This design was run with modified .lib files in place of the original ASAP7 PDK's. Gate delays, capacitances and power were changed (see the excerpt below), so these are not the results of the original ASAP7. The PDK's .lef, .gds and wire RC files are unchanged.

`src/rtl/fifo_pkg.sv`:
```
// -----------------------------------------------------------------------------
// fifo_pkg
// Shared types and constants for the synchronous FIFO and its read-side
// stream adapter (fifo_pop_stream).
//   FIFO_DWIDTH_DEFAULT : default data word width shared by FIFO and adapter
//   occ_t               : 0..2 word count of the adapter's output buffer
//   occ_pending()       : buffered words plus the word still in flight
// -----------------------------------------------------------------------------
package fifo_pkg;

  localparam int FIFO_DWIDTH_DEFAULT = 8;

  typedef logic [1:0] occ_t;

  // Words already owned by the adapter: the ones sitting in the buffer plus
  // the one whose pop was issued last cycle and arrives on fifo_dout now.
  // The pop rule keeps this at or below 2, so it fits in occ_t.
  function automatic occ_t occ_pending(input occ_t occ, input logic inflight);
    return occ + occ_t'(inflight);
  endfunction

endpackage : fifo_pkg

```
`src/rtl/fifo_pop_stream_if.sv`:
```
// -----------------------------------------------------------------------------
// fifo_pop_stream_if
// Bundles the FIFO read side and the downstream valid/ready stream of the
// fifo_pop_stream adapter.
//   fifo_empty  : FIFO empty flag                  (into adapter)
//   fifo_dout   : FIFO read data, valid after pop  (into adapter)
//   fifo_rd_en  : pop request to the FIFO          (from adapter, combinational)
//   flush       : discard buffered/in-flight words (into adapter)
//   out_valid   : out_data holds a word            (from adapter)
//   out_ready   : consumer accepts the word        (into adapter)
//   out_data    : head word                        (from adapter)
//   level       : buffered word count 0..2         (from adapter)
// master = adapter side, slave = FIFO plus consumer side.
// -----------------------------------------------------------------------------
interface fifo_pop_stream_if #(
  parameter int DWIDTH = fifo_pkg::FIFO_DWIDTH_DEFAULT
);
  import fifo_pkg::*;

  logic              fifo_empty;
  logic [DWIDTH-1:0] fifo_dout;
  logic              fifo_rd_en;
  logic              flush;
  logic              out_valid;
  logic              out_ready;
  logic [DWIDTH-1:0] out_data;
  occ_t              level;

  modport master (
    input  fifo_empty, fifo_dout, flush, out_ready,
    output fifo_rd_en, out_valid, out_data, level
  );

  modport slave (
    output fifo_empty, fifo_dout, flush, out_ready,
    input  fifo_rd_en, out_valid, out_data, level
  );

endinterface : fifo_pop_stream_if

```
`src/rtl/skid_buf2.sv`:
```
// -----------------------------------------------------------------------------
// skid_buf2
// Two-entry ordered register buffer. e0 is the head; on pop, e1 moves up to
// e0, and a push lands in the first slot left free after that shift, so a
// push and a pop in the same cycle keep FIFO order.
//   clk, rst   : clock, synchronous active-high reset
//   clear      : drop all entries (count -> 0), wins over push
//   push       : write push_data into the buffer
//   push_data  : word to store
//   pop        : remove the head word
//   count      : number of stored words, 0..2
//   head       : current head word (e0)
// The caller never pushes into a full buffer without popping in that cycle,
// and never pops an empty buffer.
// -----------------------------------------------------------------------------
module skid_buf2
  import fifo_pkg::*;
#(
  parameter int DWIDTH = FIFO_DWIDTH_DEFAULT
) (
  input  logic              clk,
  input  logic              rst,
  input  logic              clear,
  input  logic              push,
  input  logic [DWIDTH-1:0] push_data,
  input  logic              pop,
  output occ_t              count,
  output logic [DWIDTH-1:0] head
);

  occ_t              count_q, count_d;
  occ_t              kept;
  logic [DWIDTH-1:0] e0_q, e0_d;
  logic [DWIDTH-1:0] e1_q, e1_d;

  always_comb begin
    // NOTE: every variable gets a default first so no path leaves it
    // unassigned; otherwise synthesis infers a latch to hold the old value.
    e0_d    = e0_q;
    e1_d    = e1_q;
    kept    = count_q - occ_t'(pop);

    if (pop) begin
      e0_d = e1_q;
    end

    // First free slot after this cycle's shift.
    if (push) begin
      if (kept == 2'd0) begin
        e0_d = push_data;
      end else begin
        e1_d = push_data;
      end
    end

    count_d = kept + occ_t'(push);
    if (clear) begin
      count_d = '0;
    end
  end

  always_ff @(posedge clk) begin
    // NOTE: sequential state always uses non-blocking assignments so every
    // flop samples its _d value from before the edge.
    if (rst) begin
      count_q <= '0;
      // The entries are cleared too: the head is visible on out_data and
      // must read zero out of reset.
      e0_q    <= '0;
      e1_q    <= '0;
    end else begin
      count_q <= count_d;
      e0_q    <= e0_d;
      e1_q    <= e1_d;
    end
  end

  assign count = count_q;
  assign head  = e0_q;

endmodule : skid_buf2

```
`src/rtl/fifo_pop_stream.sv`:
```
// -----------------------------------------------------------------------------
// fifo_pop_stream
// Read-side adapter for the synchronous FIFO. Issues pops, captures fifo_dout
// the cycle after each pop into a 2-entry buffer (skid_buf2) and presents the
// head as a valid/ready stream. Two buffer slots plus one pop in flight give
// one word per cycle despite the FIFO's registered read latency.
//   clk              : clock, rising edge
//   rst              : synchronous reset, active-high
//   bus (master)     : fifo_empty/fifo_dout/fifo_rd_en to the FIFO,
//                      out_valid/out_ready/out_data/level to the consumer,
//                      flush to discard buffered and in-flight words
// The only combinational input-to-output path is into fifo_rd_en.
// -----------------------------------------------------------------------------
module fifo_pop_stream
  import fifo_pkg::*;
#(
  parameter int DWIDTH = FIFO_DWIDTH_DEFAULT
) (
  input  logic              clk,
  input  logic              rst,
  fifo_pop_stream_if.master bus
);

  occ_t              occ;
  logic [DWIDTH-1:0] head;
  logic              inflight_q, inflight_d;
  logic              out_valid;
  logic              hs;
  logic              drop;
  logic              capture;
  logic              rd_en;

  always_comb begin
    out_valid = (occ != 2'd0);
    hs        = out_valid && bus.out_ready;
    // Flush suppresses the pop of its own cycle, so the only in-flight word a
    // flush can meet is the one arriving on fifo_dout in that same cycle.
    drop      = bus.flush && inflight_q;
    capture   = inflight_q && !drop;
    // A slot is free if fewer than two words are owned, or if the head
    // leaves this cycle; the latter keeps streaming at one word per cycle.
    rd_en     = !rst && !bus.flush && !bus.fifo_empty &&
                ((occ_pending(occ, inflight_q) < 2'd2) || hs);
    inflight_d = rd_en;
  end

  always_ff @(posedge clk) begin
    if (rst) begin
      inflight_q <= 1'b0;
    end else begin
      inflight_q <= inflight_d;
    end
  end

  skid_buf2 #(
    .DWIDTH (DWIDTH)
  ) u_buf (
    .clk       (clk),
    .rst       (rst),
    .clear     (bus.flush),
    .push      (capture),
    .push_data (bus.fifo_dout),
    .pop       (hs),
    .count     (occ),
    .head      (head)
  );

  assign bus.fifo_rd_en = rd_en;
  assign bus.out_valid  = out_valid;
  assign bus.out_data   = head;
  assign bus.level      = occ;

endmodule : fifo_pop_stream
```
`src/flat_wrapper.sv`:
```
// flat-port wrapper written by rule: the top's interface ports become plain ports
module fifo_pop_stream_flat import fifo_pkg::*;
#(
  parameter int DWIDTH = FIFO_DWIDTH_DEFAULT
)
  (clk, rst, bus_fifo_empty, bus_fifo_dout, bus_flush, bus_out_ready, bus_fifo_rd_en, bus_out_valid, bus_out_data, bus_level);
  fifo_pop_stream_if #(.DWIDTH(DWIDTH)) bus_i ();
  input  logic clk;
  input  logic rst;
  input wire logic [$bits(bus_i.fifo_empty)-1:0] bus_fifo_empty;
  input wire logic [$bits(bus_i.fifo_dout)-1:0] bus_fifo_dout;
  input wire logic [$bits(bus_i.flush)-1:0] bus_flush;
  input wire logic [$bits(bus_i.out_ready)-1:0] bus_out_ready;
  output wire logic [$bits(bus_i.fifo_rd_en)-1:0] bus_fifo_rd_en;
  output wire logic [$bits(bus_i.out_valid)-1:0] bus_out_valid;
  output wire logic [$bits(bus_i.out_data)-1:0] bus_out_data;
  output wire logic [$bits(bus_i.level)-1:0] bus_level;
  assign bus_i.fifo_empty = bus_fifo_empty;
  assign bus_i.fifo_dout = bus_fifo_dout;
  assign bus_i.flush = bus_flush;
  assign bus_i.out_ready = bus_out_ready;
  assign bus_fifo_rd_en = bus_i.fifo_rd_en;
  assign bus_out_valid = bus_i.out_valid;
  assign bus_out_data = bus_i.out_data;
  assign bus_level = bus_i.level;
  fifo_pop_stream #(.DWIDTH(DWIDTH)) u_core (.clk(clk), .rst(rst), .bus(bus_i));
endmodule
```
`config.mk`:
```
export PLATFORM = asap7
export DESIGN_NAME = fifo_pop_stream_flat
export DESIGN_NICKNAME = d
export VERILOG_FILES = /design/src/rtl/fifo_pkg.sv /design/src/rtl/fifo_pop_stream_if.sv /design/src/rtl/skid_buf2.sv /design/src/rtl/fifo_pop_stream.sv /design/src/flat_wrapper.sv
export SDC_FILE = /design/constraint.sdc
export NUM_CORES = 1
export LEC_CHECK = 0
export BC_NLDM_LIB_FILES = /design/modified/asap7sc7p5t_AO_RVT_FF_nldm_211120.lib /design/modified/asap7sc7p5t_INVBUF_RVT_FF_nldm_220122.lib /design/modified/asap7sc7p5t_OA_RVT_FF_nldm_211120.lib /design/modified/asap7sc7p5t_SIMPLE_RVT_FF_nldm_211120.lib /design/modified/asap7sc7p5t_SEQ_RVT_FF_nldm_220123.lib
export BUFFER_PORTS_ARGS = -buffer_cell BUFx2_ASAP7_75t_R
export CORE_AREA = 2.5 2.5 8 8.2
export CORNER = BC
export CTS_CLUSTER_DIAMETER = 15
export CTS_CLUSTER_SIZE = 24
export DETAILED_ROUTE_END_ITERATION = 6
export DIE_AREA = 0 0 10.5 10.7
export GPL_TIMING_DRIVEN = 0
export HOLD_SLACK_MARGIN = 6.0
export PLACE_DENSITY = 0.81
export SLEW_MARGIN = 10
export SYNTH_ARGS = -nofsm -noshare
export SYNTH_HDL_FRONTEND = slang
export SYNTH_SLANG_ARGS = --single-unit
```
`constraint.sdc`:
```
# times in ps, capacitances in fF
create_clock -name clk -period 480 [get_ports clk]
set_clock_uncertainty 20 [all_clocks]
set_input_delay 96 -clock clk [delete_from_list [all_inputs] [get_ports clk]]
set_output_delay 96 -clock clk [all_outputs]
set_load 5 [all_outputs]
```
`asap7_excerpts/config.mk`:
```
# Excerpt of asap7/config.mk
# The design's config.mk overrides what is set with ?=.
export DONT_USE_CELLS          = *x1p*_ASAP7* *xp*_ASAP7*
export DONT_USE_CELLS          += SDF* ICG*
export MIN_ROUTING_LAYER       ?= M2
export MIN_CLK_ROUTING_LAYER   ?= M4
export MAX_ROUTING_LAYER       ?= M7
```
`asap7_excerpts/tech.lef`:
```
# Excerpt of asap7/lef/asap7_tech_1x_201209.lef
LAYER M1
  TYPE ROUTING ;
  DIRECTION VERTICAL ;
  PITCH 0.036 ;
  WIDTH 0.018 ;
END M1
LAYER M2
  TYPE ROUTING ;
  DIRECTION HORIZONTAL ;
  WIDTH 0.018 ;
  PITCH 0.045 0.036 ;
END M2
LAYER M3
  TYPE ROUTING ;
  DIRECTION VERTICAL ;
  PITCH 0.036 ;
  WIDTH 0.018 ;
END M3
LAYER M4
  TYPE ROUTING ;
  DIRECTION HORIZONTAL ;
  PITCH 0.048 ;
  WIDTH 0.024 ;
END M4
LAYER M5
  TYPE ROUTING ;
  DIRECTION VERTICAL ;
  PITCH 0.048 ;
  WIDTH 0.024 ;
END M5
LAYER M6
  TYPE ROUTING ;
  DIRECTION HORIZONTAL ;
  PITCH 0.064 ;
  WIDTH 0.032 ;
END M6
LAYER M7
  TYPE ROUTING ;
  DIRECTION VERTICAL ;
  PITCH 0.064 ;
  WIDTH 0.032 ;
  TYPE ROUTING ;
  DIRECTION VERTICAL ;
END M7
# Excerpt of asap7/lef/asap7sc7p5t_28_R_1x_220121a.lef
SITE asap7sc7p5t
  CLASS CORE ;
  SIZE 0.054 BY 0.270 ;
END asap7sc7p5t
```
`asap7_excerpts/setRC.tcl`:
```
# Excerpt of asap7/setRC.tcl
# Resistance in kohm and capacitance in fF, per um of wire. Final timing uses extracted values instead.
set_layer_rc -layer M2 -resistance 4.62311E-02 -capacitance 1.84542E-01
set_layer_rc -layer M3 -resistance 3.63251E-02 -capacitance 1.53955E-01
set_layer_rc -layer M4 -resistance 2.03083E-02 -capacitance 1.89434E-01
set_layer_rc -layer M5 -resistance 1.93005E-02 -capacitance 1.71593E-01
set_layer_rc -layer M6 -resistance 1.18619E-02 -capacitance 1.76146E-01
set_layer_rc -layer M7 -resistance 1.25311E-02 -capacitance 1.47030E-01
set_wire_rc -signal -resistance 3.23151E-02 -capacitance 1.73323E-01
set_wire_rc -clock -resistance 5.13971E-02 -capacitance 1.44549E-01
```
`asap7_excerpts/modified/cells.lib`:
```
/* modified .lib (not the original values) */
/* An excerpt, not the whole library; the values are the modified ones that the flow read. It holds,
   for a selection of cell families, the type with the most instances after synthesis (run 1). It
   also covers part of the worst setup path after layout (run 1). Some of that path's arcs have
   their delay table, with only the index points near the path's slews and loads. The other tables
   are samples, cut to their first index points. All files have the units and conditions of the
   first. Everything else is left out. */
/* /design/modified/asap7sc7p5t_AO_RVT_FF_nldm_211120.lib (modified) */
library (asap7sc7p5t_AO_RVT_FF_nldm_211120) {
  delay_model : table_lookup;
  capacitive_load_unit (1,ff);
  leakage_power_unit : "1pW";
  time_unit : "1ps";
  voltage_unit : "1V";
  nom_voltage : 0.77;
  lu_table_template (delay_template_7x7_x1) {
    variable_1 : input_net_transition;
    variable_2 : total_output_net_capacitance;
  }
  cell (AO21x1_ASAP7_75t_R) {
    area : 0.08748;
    leakage_power () {
      value : 47.5688;
    }
    pin (Y) {
      direction : output;
      function : "(A1 * A2) + (B)";
      max_capacitance : 46.08;
      timing () {
        related_pin : "A1";
        timing_sense : positive_unate;
        timing_type : combinational;
        cell_rise (delay_template_7x7_x1) {
          index_1 ("5, 10");
          index_2 ("0.72, 1.44");
          values ( \
            "7.87552, 9.32838", \
            "8.43629, 9.89152" \
          );
        }
      }
    }
    pin (A1) {
      direction : input;
      capacitance : 0.682009;
    }
    pin (A2) {
      direction : input;
      capacitance : 0.69759;
    }
    pin (B) {
      direction : input;
      capacitance : 0.697909;
    }
  }
}
/* /design/modified/asap7sc7p5t_INVBUF_RVT_FF_nldm_220122.lib (modified) */
library (asap7sc7p5t_INVBUF_RVT_FF_nldm_211120) {
  lu_table_template (delay_template_7x7_x1) {
    variable_1 : input_net_transition;
    variable_2 : total_output_net_capacitance;
  }
  cell (BUFx12f_ASAP7_75t_R) {
    area : 0.26244;
    leakage_power () {
      value : 417.488;
    }
    pin (Y) {
      direction : output;
      function : "A";
      max_capacitance : 368.64;
    }
    pin (A) {
      direction : input;
      capacitance : 2.49768;
    }
  }
  cell (BUFx2_ASAP7_75t_R) {
    area : 0.0729;
    pin (Y) {
      direction : output;
      function : "A";
      max_capacitance : 92.16;
      timing () {
        related_pin : "A";
        timing_sense : positive_unate;
        timing_type : combinational;
        cell_fall (delay_template_7x7_x1) {
          index_1 ("10, 20");
          index_2 ("1.44, 2.88, 5.76, 11.52");
          values ( \
            "16.0853, 18.4523, 22.5035, 29.9292", \
            "19.4297, 21.806, 25.8601, 33.2406" \
          );
        }
      }
    }
    pin (A) {
      direction : input;
      capacitance : 0.55396;
    }
  }
  cell (BUFx3_ASAP7_75t_R) {
    area : 0.08748;
    pin (Y) {
      direction : output;
      function : "A";
      max_capacitance : 92.16;
      timing () {
        related_pin : "A";
        timing_sense : positive_unate;
        timing_type : combinational;
        cell_fall (delay_template_7x7_x1) {
          index_1 ("5, 10");
          index_2 ("2.88, 5.76");
          values ( \
            "14.7507, 17.6572", \
            "16.4789, 19.3781" \
          );
        }
      }
    }
    pin (A) {
      direction : input;
      capacitance : 0.665772;
    }
  }
  cell (INVx1_ASAP7_75t_R) {
    area : 0.04374;
    leakage_power () {
      value : 30.3331;
    }
    pin (Y) {
      direction : output;
      function : "!A";
      max_capacitance : 46.08;
      timing () {
        related_pin : "A";
        timing_sense : negative_unate;
        timing_type : combinational;
        cell_rise (delay_template_7x7_x1) {
          index_1 ("5, 10, 20");
          index_2 ("0.72, 1.44");
          values ( \
            "3.4492, 4.76071", \
            "4.43076, 5.87751", \
            "5.81985, 7.74158" \
          );
        }
      }
    }
    pin (A) {
      direction : input;
      capacitance : 0.752088;
    }
  }
}
/* /design/modified/asap7sc7p5t_OA_RVT_FF_nldm_211120.lib (modified) */
library (asap7sc7p5t_OA_RVT_FF_nldm_211120) {
  lu_table_template (delay_template_7x7_x1) {
    variable_1 : input_net_transition;
    variable_2 : total_output_net_capacitance;
  }
  power_lut_template (power_template_7x7_x1) {
    variable_1 : input_transition_time;
    variable_2 : total_output_net_capacitance;
  }
  cell (OA211x2_ASAP7_75t_R) {
    area : 0.11664;
    leakage_power () {
      value : 50.5402;
    }
    pin (Y) {
      direction : output;
      function : "(A1 * B * C) + (A2 * B * C)";
      max_capacitance : 92.16;
      timing () {
        related_pin : "A1";
        timing_sense : positive_unate;
        timing_type : combinational;
        cell_fall (delay_template_7x7_x1) {
          index_1 ("20, 40");
          index_2 ("1.44, 2.88");
          values ( \
            "28.091, 31.1499", \
            "32.5937, 35.7117" \
          );
        }
      }
      internal_power () {
        related_pin : "C";
        when : "(!A1 * A2 * B)";
        rise_power (power_template_7x7_x1) {
          index_1 ("5, 10, 20");
          index_2 ("1.44, 2.88, 5.76");
          values ( \
            "0.176566, 0.181182, 0.188286", \
            "0.174928, 0.179388, 0.186554", \
            "0.172896, 0.176664, 0.178861" \
          );
        }
      }
    }
    pin (A1) {
      direction : input;
      capacitance : 0.730574;
    }
    pin (A2) {
      direction : input;
      capacitance : 0.770066;
    }
    pin (B) {
      direction : input;
      capacitance : 0.589973;
    }
    pin (C) {
      direction : input;
      capacitance : 0.603802;
    }
  }
}
/* /design/modified/asap7sc7p5t_SIMPLE_RVT_FF_nldm_211120.lib (modified) */
library (asap7sc7p5t_SIMPLE_RVT_FF_nldm_250407) {
  lu_table_template (delay_template_7x7) {
    variable_1 : input_net_transition;
    variable_2 : total_output_net_capacitance;
  }
  power_lut_template (power_template_7x7) {
    variable_1 : input_transition_time;
    variable_2 : total_output_net_capacitance;
  }
  cell (AND2x2_ASAP7_75t_R) {
    area : 0.08748;
    cell_leakage_power : 63.9726;
    leakage_power () {
      value : 63.9726;
    }
    pin (Y) {
      direction : output;
      function : "(A * B)";
      max_capacitance : 92.16;
      timing () {
        related_pin : "A";
        timing_sense : positive_unate;
        timing_type : combinational;
        cell_rise (delay_template_7x7) {
          index_1 ("5, 10, 20");
          index_2 ("1.44, 2.88");
          values ( \
            "9.52887, 11.1605", \
            "10.1649, 11.795", \
            "11.3, 12.9387" \
          );
        }
      }
    }
    pin (A) {
      direction : input;
      capacitance : 0.656011;
    }
    pin (B) {
      direction : input;
      capacitance : 0.669333;
    }
  }
  cell (NAND2x1_ASAP7_75t_R) {
    area : 0.08748;
    cell_leakage_power : 43.0835;
    leakage_power () {
      value : 43.0835;
    }
    pin (Y) {
      direction : output;
      function : "(!A) + (!B)";
      max_capacitance : 46.08;
      timing () {
        related_pin : "A";
        timing_sense : negative_unate;
        timing_type : combinational;
        cell_rise (delay_template_7x7) {
          index_1 ("5, 10, 20");
          index_2 ("0.72, 1.44");
          values ( \
            "6.35905, 8.0009", \
            "7.70306, 9.35472", \
            "10.0813, 12.0465" \
          );
        }
      }
      internal_power () {
        related_pin : "B";
        rise_power (power_template_7x7) {
          index_1 ("5, 10, 20");
          index_2 ("0.72, 1.44, 2.88");
          values ( \
            "0.253812, 0.277499, 0.299171", \
            "0.231492, 0.252042, 0.275945", \
            "0.223601, 0.235895, 0.252388" \
          );
        }
      }
    }
    pin (A) {
      direction : input;
      capacitance : 1.19767;
    }
    pin (B) {
      direction : input;
      capacitance : 1.19941;
    }
  }
  cell (NOR2x1_ASAP7_75t_R) {
    area : 0.08748;
    cell_leakage_power : 28.8999;
    leakage_power () {
      value : 28.8999;
    }
    pin (Y) {
      direction : output;
      function : "(!A * !B)";
      max_capacitance : 46.08;
      timing () {
        related_pin : "A";
        timing_sense : negative_unate;
        timing_type : combinational;
        cell_rise (delay_template_7x7) {
          index_1 ("5, 10, 20");
          index_2 ("0.72, 1.44, 2.88");
          values ( \
            "4.87375, 6.23068, 8.88466", \
            "5.74918, 7.14942, 9.81667", \
            "6.87701, 8.54648, 11.5102" \
          );
        }
      }
    }
    pin (A) {
      direction : input;
      capacitance : 1.11123;
    }
    pin (B) {
      direction : input;
      capacitance : 1.12627;
    }
  }
  cell (OR2x2_ASAP7_75t_R) {
    area : 0.08748;
    cell_leakage_power : 92.9151;
    leakage_power () {
      value : 92.9151;
    }
    pin (Y) {
      direction : output;
      function : "(A) + (B)";
      max_capacitance : 92.16;
      timing () {
        related_pin : "A";
        timing_sense : positive_unate;
        timing_type : combinational;
        cell_rise (delay_template_7x7) {
          index_1 ("5, 10, 20");
          index_2 ("1.44, 2.88, 5.76");
          values ( \
            "9.71292, 11.3145, 14.1379", \
            "10.7742, 12.3716, 15.2003", \
            "12.7744, 14.3718, 17.193" \
          );
        }
      }
    }
    pin (A) {
      direction : input;
      capacitance : 0.792284;
    }
    pin (B) {
      direction : input;
      capacitance : 0.789418;
    }
  }
  cell (XNOR2x2_ASAP7_75t_R) {
    area : 0.16038;
    cell_leakage_power : 75.6389;
    leakage_power () {
      value : 75.6389;
    }
    pin (Y) {
      direction : output;
      function : "(A * B) + (!A * !B)";
      max_capacitance : 92.16;
      timing () {
        related_pin : "A";
        timing_sense : non_unate;
        timing_type : combinational;
        cell_rise (delay_template_7x7) {
          index_1 ("5, 10, 20");
          index_2 ("1.44, 2.88");
          values ( \
            "13.6853, 15.1818", \
            "14.4479, 15.9479", \
            "15.7825, 17.2806" \
          );
        }
      }
    }
    pin (A) {
      direction : input;
      capacitance : 1.158;
    }
    pin (B) {
      direction : input;
      capacitance : 1.08534;
    }
  }
}
/* /design/modified/asap7sc7p5t_SEQ_RVT_FF_nldm_220123.lib (modified) */
library (asap7sc7p5t_SEQ_RVT_FF_nldm_220123) {
  lu_table_template (delay_template_7x7) {
    variable_1 : input_net_transition;
    variable_2 : total_output_net_capacitance;
  }
  power_lut_template (passive_power_template_7x1) {
    variable_1 : input_transition_time;
  }
  cell (DFFHQNx1_ASAP7_75t_R) {
    area : 0.2916;
    leakage_power () {
      value : 82.8839;
    }
    pin (QN) {
      direction : output;
      function : "IQN";
      max_capacitance : 46.08;
      timing () {
        related_pin : "CLK";
        timing_sense : non_unate;
        timing_type : rising_edge;
        cell_rise (delay_template_7x7) {
          index_1 ("5, 10, 20");
          index_2 ("0.72, 1.44, 2.88");
          values ( \
            "19.9154, 21.8809, 25.0944", \
            "20.8434, 22.7854, 26.0026", \
            "22.3561, 24.3227, 27.5357" \
          );
        }
      }
    }
    pin (CLK) {
      direction : input;
      capacitance : 0.678613;
      internal_power () {
        when : "(!D * !QN)";
        fall_power (passive_power_template_7x1) {
          index_1 ("5, 10");
          values ( \
            "0.459861, 0.456149" \
          );
        }
      }
    }
    pin (D) {
      direction : input;
      capacitance : 0.807755;
    }
    ff (IQN,IQNN) {
      clocked_on : "CLK";
      next_state : "!D";
    }
  }
}
```
(results with the modified .lib)
== After elaboration in Yosys (flattened, before gate mapping) ==
Index checks and enable logic that the tools add are counted.

* Register bits after elaboration: 19
* Bits in latches: 0
* RAM bits: 0
* Bits in read-only memories: 0
* Input bits: 13
* Output and inout port bits: 12
* Logic and storage cells: 27
* Memories: 0

* Add/sub/neg operators: 3
* Multiply operators: 0
* Divide/modulo/power cells: 0
* Magnitude comparators: 1
* Equality and inequality tests: 0
* Shift operators: 0
* Muxes and demuxes: 3
* Bitwise gates (word level): 1
* Reductions and logical operators: 15

{| class="wikitable"
|+ Operators with widths
! cell !! count
|-
| 2-to-1 mux 8 bit || 3
|-
| logical AND 1 bit || 6
|-
| adder 2 x 1 -> 2 bit || 2
|-
| zero test 1 bit || 4
|-
| zero test 2 bit || 1
|-
| < comparator 2 bit, second input constant || 1
|-
| AND reduction 2 bit || 1
|-
| nonzero test 2 bit || 1
|-
| OR reduction 2 bit || 1
|-
| subtractor 2 x 1 -> 2 bit || 1
|-
| logical OR 1 bit || 1
|-
| NOT 1 bit || 1
|}

== Longest topological paths before layout ==
Gate-level depths: netlist (run 1).

* Depth in word-level cells: 6
* Depth in mapped cells: 7
* Gate-level depth less buffers: 4

== By module ==
A second synthesis (run 1) with hierarchy kept.

* Cell total of the unflattened synthesis: 112
* Area, all modules: 14.084 um^2

{| class="wikitable"
|+ Modules (own cells, without submodules)
! module !! times used !! cells each !! area each (um^2) !! sequential area each (um^2)
|-
| skid_buf2 || 1 || 99 || 12.699 || 5.249
|-
| fifo_pop_stream || 1 || 13 || 1.385 || 0.292
|}

== Least setup slack after synthesis (run 1) ==
OpenSTA, ideal clock, no wires.

* Kind: input port to output port
* Start: in bus_out_ready
* End: out bus_fifo_rd_en
* Arrival time: 169.5 ps
* Required time: 364.0 ps
* Setup slack: 194.5 ps
* Stages on the path: 3
* Buffers on the path: 2
* Path through: BUFx3 BUFx2 OA211x2

* Cells in the longest elaborated chain, start to end: 3

{| class="wikitable"
|+ Ends and longest elaborated chain
! item !! line !! text
|-
| start, declared || flat_wrapper.sv:13 || <nowiki>input wire logic [$bits(bus_i.out_ready)-1:0] bus_out_ready;</nowiki>
|-
| logical AND 1 bit || fifo_pop_stream.sv:35 || <nowiki>hs = out_valid && bus.out_ready;</nowiki>
|-
| logical OR 1 bit || fifo_pop_stream.sv:43 || <nowiki>((occ_pending(occ, inflight_q) < 2'd2) || hs);</nowiki>
|-
| logical AND 1 bit || fifo_pop_stream.sv:42 || <nowiki>rd_en = !rst && !bus.flush && !bus.fifo_empty &&</nowiki>
|-
| end, declared || flat_wrapper.sv:14 || <nowiki>output wire logic [$bits(bus_i.fifo_rd_en)-1:0] bus_fifo_rd_en;</nowiki>
|}

No other way between the ends.

== Worst setup path after layout (run 1) ==
Ends and elaborated chain as after synthesis.

== The excerpt's cells in the synthesized netlist (run 1) ==
{| class="wikitable"
|+ Instances and area
! cell type !! count !! total area (um^2)
|-
| DFFHQNx1 || 19 || 5.540
|-
| NAND2x1 || 18 || 1.575
|-
| INVx1 || 14 || 0.612
|-
| OA211x2 || 10 || 1.166
|-
| AO21x1 || 9 || 0.787
|-
| OR2x2 || 3 || 0.262
|-
| BUFx12f || 2 || 0.525
|-
| XNOR2x2 || 2 || 0.321
|-
| AND2x2 || 2 || 0.175
|-
| NOR2x1 || 2 || 0.175
|-
| BUFx3 || 1 || 0.087
|-
| BUFx2 || 1 || 0.073
|-
| other types (7) || 16 || 1.779
|-
| total || 99 || 13.078
|}

== Cell delays on the worst setup path of the routed design (run 1) ==
Extracted parasitics: loads include the wires, and delays are computed at the effective capacitance, not at the whole load.

* Kind: input port to output port
* Input arrival: 96.0 ps

{| class="wikitable"
|+ Arcs
! cell type !! pins !! transitions !! wire delay to the input (ps) !! input transition (ps) !! output load (fF) !! cell delay (ps) !! arrival at the output (ps)
|-
| BUFx3 || A to Y || fall to fall || 0.1 || 0.2 || 4.47 || 14.4 || 110.5
|-
| BUFx2 || A to Y || fall to fall || 0.3 || 12.2 || 8.78 || 26.5 || 137.3
|-
| OA211x2 || A1 to Y || fall to fall || 0.6 || 28.3 || 0.81 || 28.6 || 166.5
|-
| BUFx2 || A to Y || fall to fall || 0.1 || 10.4 || 5.50 || 21.7 || 188.2
|}

* Arrival time: 189.3 ps
* Required time: 364.0 ps
* Setup slack: 174.7 ps

(results with the modified .lib)
==> results.toml, run 1 <==
[detailed_routing]
detail_route.vias_per_cell = 5.68
routedWlPerCell_um = 1.67
dr.first_iter.drc_count = 16
drc = 0
first_pass_iters = 2
routed-via-count = 943
wirelength_um = 277
drtAntennaViolNets = 0

[place]
gp_congestion = 0.469
detailedPlacementHpwl_um = 217
io_buffer_count = 23

[setup_path]
timing.critical_path.fanout_max = 10
critical_path_class = "input port to output port"
crit_path_end_kind = "output port"
worst_setup_path_start_kind = "input port"
cp_data_required_time_ps = 364
crit_arrival_ps = 189

[logic_synthesis]
ys_seq_area_share_pct = 42.4
synthesis.area_um2 = 13.1
ys_seq_elements = 19
synthesis.area_per_instance_um2 = 0.132
yosysWarningCount = 1
library_cells_used_by_synthesis = 19
synthCells = 99
mappedNetlistNets = 112

[die]
floorplan.die_area_um2 = 112
io_pins = 25
die-height_um = 10.7
core_area_um2 = 29.5
cell_rows = 20
initial_utilization_pct = 44.4
die_width_um = 10.5

[clocking]
htree_levels = 1
cts_repair_resize_count = 0
clk-insertion-delay-late_ps = 39
cts-root-to-sink-buffers = 2
cts_setup_buffers = 0
clkTransAtPathRegs_ps = 33
cts_tree = "done"
cts.hold.buffers_added = 0
clock-sinks = 19
tritoncts.num_buffers = 3
clock_tree_root = "BUFx2"

[power_and_ir_drop]
power.density_cell_area_mw_per_mm2 = 5170
cellLeakagePower_nw = 7.44
peakVddDrop_mv = 2.89

[cells_and_area]
fraction_of_layout_cells_with_a_size_suffix_above_1_pct = 42.1
count_of_filler_cells_inserted_in_the_layout = 163
nets = 140
syn2layout_area_growth_pct = 24.0
postLayoutCoreUtil_pct = 55.0
n_antenna_cell = 0

[sta]
unrepaired_setup_endpoints_after_global_routing = "false"
fmax_mhz = 3280
timing.final.max_slew_violations = 0
timing.final.crit_share_pct = 63.6
totalNegativeSetupSlack_ps = 0
setup_viol = 0
timing.final.crit_period_ps = 305
tightestPinTransition_ps = 48.6
slew_headroom_pct = 84.8
hold_violations = 0

[global_route]
grt_max_degree = 12
global_route.usage.total_pct = 3.12
grt_first_pass_wirelength_um = 450
globalRouteOverflowTotal = 0
first_global_vias = 953

[outcome]
run_status = "finished clean"

[worst_hold_path]
holdCritPathClass = "flop to flop"

[run]
drv_cap = 0
## synth_stat cells (all sizes together)
| cell | number | area, µm² |
|---|---|---|
| OR3 | 1 | 0.0875 |
| NOR2 | 2 | 0.175 |
| OA211 | 10 | 1.17 |
| NAND2 | 18 | 1.57 |
| AND3 | 1 | 0.0875 |
| OR2 | 3 | 0.262 |
| OA21 | 3 | 0.306 |
| INV | 14 | 0.612 |
| DFFHQN | 19 | 5.54 |
| BUF | 6 | 0.948 |
| AND2 | 2 | 0.175 |
| AO21 | 9 | 0.787 |
| XNOR2 | 2 | 0.321 |
| AO32 | 8 | 0.933 |
| AND4 | 1 | 0.102 |
## layout by cell type, fill, tap and decap left out
cell / instances
OR3x1: 1
BUFx4f: 1
NOR2x1: 2
BUFx3: 1
BUFx12f: 2
XNOR2x2: 2
INVx3: 1
AND2x2: 2
AO21x1: 9
INVx1: 14
BUFx6f: 1
AND4x1: 1
OA21x2: 3
OA211x2: 10
AND3x1: 1
OR2x2: 3
BUFx2: 27
DFFHQNx1: 19
NAND2x1: 18
AO32x1: 8
## critical path, stage by stage
cell and delay, ps:
BUFx3 14, BUFx2 27, OA211x2 29, BUFx2 22
## cell type report
cell class,instances,area [µm²],share of cell area (%)
Timing Repair Buffer,23,1.68,10.3
Inverter,14,0.612,3.78
Clock buffer,3,0.219,1.35
Tap cell,40,1.17,7.19
Multi-Input combinational cell,60,5.98,36.9
Clock inverter,1,0.0729,0.450
Buffer,6,0.948,5.85
Sequential cell,19,5.54,34.2
## worst paths after layout
| path | startpoint | end | slack (ps) | cells after the start |
|---|---|---|---|---|
| setup / recovery | bus_out_ready | bus_fifo_rd_en | 175 | 4 |
| hold / removal | u_core.u_buf.e1_q[6] | u_core.u_buf.head[6] | 11 | 2 |
| setup reg to reg | u_core.u_buf.count[0] | u_core.u_buf.e1_q[0] | 318 | 7 |
| hold reg to reg | u_core.u_buf.e1_q[6] | u_core.u_buf.head[6] | 11 | 2 |
## stage by stage
stage	hold WS [ps]	std cells	setup slack [ps]	area, µm²	total power [mW]
floorplan	12.0	99	195	13.1	0.0485
global placement	12.4	162	175	15.9	0.0527
detailed placement	12.5	162	175	15.9	0.0529
CTS	10.8	166	175	16.2	0.0846
global route	11.5	166	172	16.2	0.0862
finish	11.4	166	175	16.2	0.0837
## cells by family after synthesis
kind of cell | Yosys count | synth area share [%]
buffers and inverters | 20 | 11.9
AOI/OAI and AO/OA | 30 | 24.4
and+or+nand+nor | 28 | 18.8
DFF | 19 | 42.4
xor gates and xnor gates | 2 | 2.45
## state kept, by name, indices dropped and copies added, names as in the netlist
name and cells:
u_core.inflight_q 1, u_core.u_buf.head 8, u_core.u_buf.e1_q 8, u_core.u_buf.count 2
## report_power, final
| group | internal, mW | total (mW) | switching (mW) |
|---|---|---|---|
| sequential | 0.0384 | 0.0389 | 0.000506 |
| combinational | 0.00466 | 0.0124 | 0.00774 |
| clock | 0.00838 | 0.0325 | 0.0241 |
| total | 0.0514 | 0.0837 | 0.0323 |
## routing by layer
| layer | wire [µm] | up-vias | GRT usage [%] |
|---|---|---|---|
| M1 | - | 390 | - |
| M2 | 108 | 488 | 6.60 |
| M3 | 116 | 53 | 5.34 |
| M4 | 41 | 12 | 2.46 |
| M5 | 11 | 0 | 0.956 |
| M6 | 0 | 0 | 0 |
| M7 | 0 | - | 0 |
No activity file was read; power rests on OpenSTA's default activity.
==> run 2: changes to the inputs <==
- PLACE_DENSITY: 0.81 -> 0.83
- clock period: 480 -> 270 ps (I/O delays scaled with it)
(results with the modified .lib)
==> run 2 against run 1 <==
Sequential share of layout area decreased by 0.092 points. Die area unchanged. Hold slack got worse by 2.0 ps. Sequential power increased by 78%. Flip-flop and latch count unchanged. Wire length decreased by 0.72%. Count of clock-buffer cells in the layout increased by 1. Setup slack got worse by 130 ps. Cell count unchanged. Register-to-register slack got worse by 210 ps. First-iteration DRC count increased by 13%. Core utilization increased by 0.15 points.
==> results.toml, run 2 (synthesis results as in run 1) <==
[outcome]
run_status = "finished clean"

[clocking]
clk-insertion-delay-late_ps = 38
cts_setup_buffers = 0
clkTransAtPathRegs_ps = 30
htree_levels = 1
cts-root-to-sink-buffers = 2
cts.hold.buffers_added = 0
cts_tree = "done"
clock-sinks = 19
cts_repair_resize_count = 0
clock_tree_root = "BUFx2"
tritoncts.num_buffers = 3

[cells_and_area]
most-common-layout-cells = "27 x BUFx2, 19 x DFFHQNx1, 18 x NAND2x1"
stdcell_count = 166
nets = 140
multi_input_comb_area_um2 = 5.98
n_antenna_cell = 0
layout.cell_area.non_filler_um2 = 16.3
mostFrequentLayoutCell = "BUFx2"
fraction_of_layout_cells_with_a_size_suffix_above_1_pct = 42.1
count_of_filler_cells_inserted_in_the_layout = 167
seqCellArea_um2 = 5.54
postLayoutCoreUtil_pct = 55.2
syn2layout_area_growth_pct = 24.3

[setup_path]
critical_path_class = "flop to output port"
slowest_delay_ps = 24
cp_data_required_time_ps = 196
critPathLaunch = "u_core.u_buf.count[1]"
timing.critical_path.fanout_max = 5
origin_of_the_critical_flop_to_flop_path = "u_core.u_buf.count[0]"
crit_path_end_kind = "output port"
worstPathCellList = "BUFx4f > INVx1 > XNOR2x2 > OA211x2 > BUFx2"
path_delay_family = "buffers and inverters"
crit_arrival_ps = 150
cp_slowest_cell = "DFFHQNx1"
worst_setup_path_start_kind = "flop"
critical_path.n_buffers_inverters = 3

[sta]
post-route-worst-setup-slack_ps = 46.1
tightestPinTransition_ps = 49.5
fmax_mhz = 4470
unrepaired_setup_endpoints_after_global_routing = "false"
totalNegativeSetupSlack_ps = 0
hold_violations = 0
timing.final.crit_period_ps = 224
setup_viol = 0
slew_headroom_pct = 84.5
fin_worst_hold_slack_ps = 9.42
timing.final.max_slew_violations = 0
timing.final.crit_share_pct = 82.9

[detailed_routing]
routed.top_layer = "M5"
detail_route.vias_per_cell = 5.53
wirelength_um = 275
drc = 0
drtAntennaViolNets = 0
first_pass_iters = 3
routedWlPerCell_um = 1.66
routed-via-count = 918
wl_m2_um = 110
dr.first_iter.drc_count = 18
m4_wirelength_um = 37
m3_length_um = 119

[place]
place_inst = 162
dpl-instance-area_um2 = 15.9
gp_congestion = 0.469
placement.setup.worst_slack_ps = 49.1
detailedPlacementHpwl_um = 218
io_buffer_count = 23

[global_route]
globalRouteOverflowTotal = 0
global_route.usage.total_pct = 3.15
grt_first_pass_wirelength_um = 444
grt_max_degree = 11
first_global_vias = 934

[power_and_ir_drop]
cellLeakagePower_nw = 7.47
peakVddDrop_mv = 4.40
power.density_cell_area_mw_per_mm2 = 9310
design_power_total_mw = 0.151

[die]
core_area_um2 = 29.5
floorplan.die_area_um2 = 112
die-height_um = 10.7
cell_rows = 20
die_width_um = 10.5
io_pins = 25
initial_utilization_pct = 44.4

[worst_hold_path]
holdCritPathClass = "input port to flop"
min_from = "bus_fifo_dout[2]"

[run]
drv_cap = 0
## run 2: cell types whose count changed in the layout (fill, tap and decap cells not counted)
cell | before | now
INVx3 | 1 | 0
BUFx5 | 0 | 1
## run 2: worst reg2reg max path: stages, from the launching register on
cell and delay [ps]:
DFFHQNx1 24, BUFx6f 16, OA21x2 23, OR2x2 14, BUFx12f 15, BUFx12f 19
NAND2x1 8, OA211x2 22
## run 2: where the power goes
group          internal, mW  switching (mW)  leakage [nW]
Combinational       0.00828          0.0137          5.57
Clock                0.0217          0.0386         0.183
Sequential           0.0682        0.000910          1.72
Total                0.0982          0.0532          7.47
## run 2: final cells by class
| cell class | count | area share [%] |
|---|---|---|
| Tap cell | 40 | 7.17 |
| Inverter | 14 | 3.77 |
| Buffer | 6 | 5.83 |
| Multi-Input combinational cell | 60 | 36.8 |
| Sequential cell | 19 | 34.1 |
| Clock buffer | 4 | 2.06 |
| Timing Repair Buffer | 23 | 10.3 |
## run 2: final timing paths
check,to,slack (ps),cells after the start
max reg2reg,u_core.u_buf.e1_q[6],104,7
min reg2reg,u_core.u_buf.head[2],11,2
min,u_core.u_buf.head[2],9,2
max,bus_fifo_rd_en,46,5
## run 2: per-layer routing
layer / track usage [%] / vias up
M1: - / 390
M2: 6.51 / 476
M3: 5.47 / 40
M4: 2.43 / 12
M5: 1.14 / 0
M6: 0 / 0
M7: 0 / -
==> run 3: changes to the inputs <==
- ABC_AREA: default -> 1
- CORE_AREA: 2.5 2.5 8 8.2 -> 2.5 2.5 8.9 9.1
- DIE_AREA: 0 0 10.5 10.7 -> 0 0 11.4 11.6
- PLACE_DENSITY: 0.83 -> 0.81
- clock period: 270 -> 180 ps (I/O delays scaled with it)
(results with the modified .lib)
==> run 3 against run 2 <==
The flow now finishes with violations (setup timing). Register-to-register slack got worse by 100 ps. Setup slack worse by 58 ps. Non-clock buffer count grew 30.
==> results.toml, run 3 <==
[outcome]
run_status = "finished with violations"
violations_in_the_final_reports = "setup timing"

[setup_path]
crit_path_end_kind = "output port"
slowest_delay_ps = 29
r2r_slack_ps = 1
cp_data_required_time_ps = 124
path_delay_family = "buffers and inverters"
endpoint_of_the_lowest_slack_register_to_register_path = "u_core.u_buf.e1_q[0]"
crit_arrival_ps = 135
critical_path.n_buffers_inverters = 2
worst_setup_path_start_kind = "flop"
cp_slowest_cell = "DFFHQNx1"
critical_path_class = "flop to output port"
worstRegToRegCells = 10
timing.critical_path.fanout_max = 2
origin_of_the_critical_flop_to_flop_path = "u_core.u_buf.count[0]"
worstPathCellList = "BUFx12f > NOR2x2 > XOR2x2 > AOI211x1 > BUFx3"

[logic_synthesis]
netlist.area_leader.share_pct = 31.2
ys_seq_elements = 19
ys_seq_area_share_pct = 31.2
async_reset_ff_share_pct = 0
synthDominantAreaCellType = "DFFHQNx1"
library_cells_used_by_synthesis = 23
yosysWarningCount = 1
synth_top_cells_by_area = "DFFHQNx1 31%, AOI211x1 18%, NOR2x1 12%"
ys_dominant_reg_cell = "DFFHQNx1"
synthesis.area_um2 = 17.7
mappedNetlistNets = 150
synthCells = 137
synth_common_cells = "29 x INVx1, 25 x NOR2x1, 19 x DFFHQNx1"
most_numerous_cell_in_the_yosys_netlist = "INVx1"
synthesis.area_per_instance_um2 = 0.130

[clocking]
tritoncts.num_buffers = 3
clock-sinks = 19
clkTransAtPathRegs_ps = 33
clk-insertion-delay-late_ps = 39
cts_tree = "done"
clock_tree_root = "BUFx2"
cts-root-to-sink-buffers = 2
htree_levels = 1

[cells_and_area]
most-common-layout-cells = "46 x BUFx2, 29 x INVx1, 23 x NOR2x1"
fraction_of_layout_cells_with_a_size_suffix_above_1_pct = 37.7
syn2layout_area_growth_pct = 33.9
nets = 205
mostFrequentLayoutCell = "BUFx2"
n_antenna_cell = 0
layout.cell_area.non_filler_um2 = 23.8

[worst_hold_path]
holdCritPathClass = "input port to flop"
sink_of_the_worst_hold_path = "u_core.u_buf.e1_q[3]"
min_from = "bus_fifo_dout[3]"
count_of_cells_along_the_worst_hold_path = 4

[power_and_ir_drop]
power.density_cell_area_mw_per_mm2 = 10600
seqPwrFrac_pct = 41.7
power.share.clock_pct = 35.4
peakVddDrop_mv = 3.74
cell_internal_pwr_mw = 0.148
power_frac_comb_pct = 22.9
cellLeakagePower_nw = 10.1
switching_share_pct = 41.3
power_switching_mw = 0.104

[die]
die-height_um = 11.6
cell_rows = 23
core_area_um2 = 39.2
floorplan.die_area_um2 = 132
io_pins = 25
initial_utilization_pct = 45.2
die_width_um = 11.4

[detailed_routing]
wirelength_um = 388
first_pass_iters = 2
drc = 0
dr.first_iter.drc_count = 9
routedWlPerCell_um = 1.64
routed-via-count = 1303
detail_route.vias_per_cell = 5.50
drtAntennaViolNets = 0

[global_route]
global_route.usage.total_pct = 3.66
globalRouteOverflowTotal = 0
grt_max_degree = 12
grt_first_pass_wirelength_um = 645
first_global_vias = 1379

[sta]
hold_violations = 0
totalNegativeSetupSlack_ps = -19.7
fmax_mhz = 5220
post-route-worst-setup-slack_ps = -11.4
timing.final.crit_period_ps = 191
setup_viol = 3
timing.final.max_slew_violations = 0
slew_headroom_pct = 82.5
timing.final.crit_share_pct = 106
tightestPinTransition_ps = 56.1
unrepaired_setup_endpoints_after_global_routing = "true"

[place]
io_buffer_count = 23
detailedPlacementHpwl_um = 276
dpl-instance-area_um2 = 20.8
gp_congestion = 0.459

[run]
drv_cap = 0
-- run 3: changes by cell type after synthesis, sizes merged, moves of 8 or more --
cell    change
NOR2       +24
AOI211     +18
INV        +17
NAND2      -17
AOI21      +10
OA211      -10
AO32        -8
NOR3        +8
-- run 3: timing repair --
action	in CTS	in global routing
endpoints found under the hold margin	17	0
hold buffers	19	0
pin swaps	2	1
setup buffers	5	4
setup endpoints to repair	2	3
resized for setup	10	6
-- run 3: power groups by stage --
stage,combinational (mW),clock (mW),sequential (mW)
2_1_floorplan,0.0362,0,0.108
3_3_place_gp,0.0475,0,0.109
3_5_place_dp,0.0478,0,0.109
4_1_cts,0.0568,0.0891,0.105
5_1_grt,0.0603,0.0937,0.105
6_report,0.0576,0.0892,0.105
-- run 3: kinds of logic after synthesis --
family                    after synthesis  share of synthesized area [%]
AOI/OAI and AO/OA                      36                           28.3
DFF                                    19                           31.2
buffers and inverters                  40                           14.6
and+or+nand+nor                        41                           25.0
xor gates and xnor gates                1                          0.904
-- run 3: worst min-delay path: cells and delay by family --
kind | cells | cell delay [ps]
buffers and inverters | 3 | 30
AO/OA/AOI/OAI | 1 | 8
-- run 3: how the worst max path moves through the flow --
stage	end	cells past startpoint	startpoint
6_report	bus_fifo_rd_en	5	u_core.u_buf.count[0]
5_1_grt	bus_fifo_rd_en	5	u_core.u_buf.count[0]
3_3_place_gp	bus_fifo_rd_en	5	bus_out_ready
2_1_floorplan	bus_fifo_rd_en	5	u_core.u_buf.count[0]
4_1_cts	bus_fifo_rd_en	6	u_core.u_buf.count[0]
3_5_place_dp	bus_fifo_rd_en	5	bus_out_ready
-- run 3: layer usage --
layer	GRT usage, %	vias to the layer above	wire length [µm]	part of all wire (%)
M7	0	-	0	0
M6	0	0	0	0
M5	1.34	0	20	5.2
M4	1.73	19	34	8.8
M3	8.23	49	205	53
M2	6.32	690	127	33
M1	-	545	-	-
-- run 3: area by class of cell --
class	count	area, µm²
Fill cell	185	15.5
Multi-Input combinational cell	78	9.72
Sequential cell	19	5.54
Timing Repair Buffer	51	4.24
Inverter	31	1.43
Tap cell	46	1.34
Buffer	8	1.20
Clock buffer	3	0.219
Clock inverter	1	0.0729
-- run 3: stage by stage --
step                      instances  total power, mW  setup slack (ps)  hold WS [ps]  util (%)
after global routing            237            0.259             -15.4          7.39      60.6
after CTS                       234            0.251             -17.8          6.34      59.2
after global placement          206            0.156             -5.86          10.1      52.9
after detailed placement        206            0.156             -6.24          10.5      52.9
final                           237            0.252             -11.4          6.38      60.6
after floorplan                 137            0.145              21.5          9.50         -
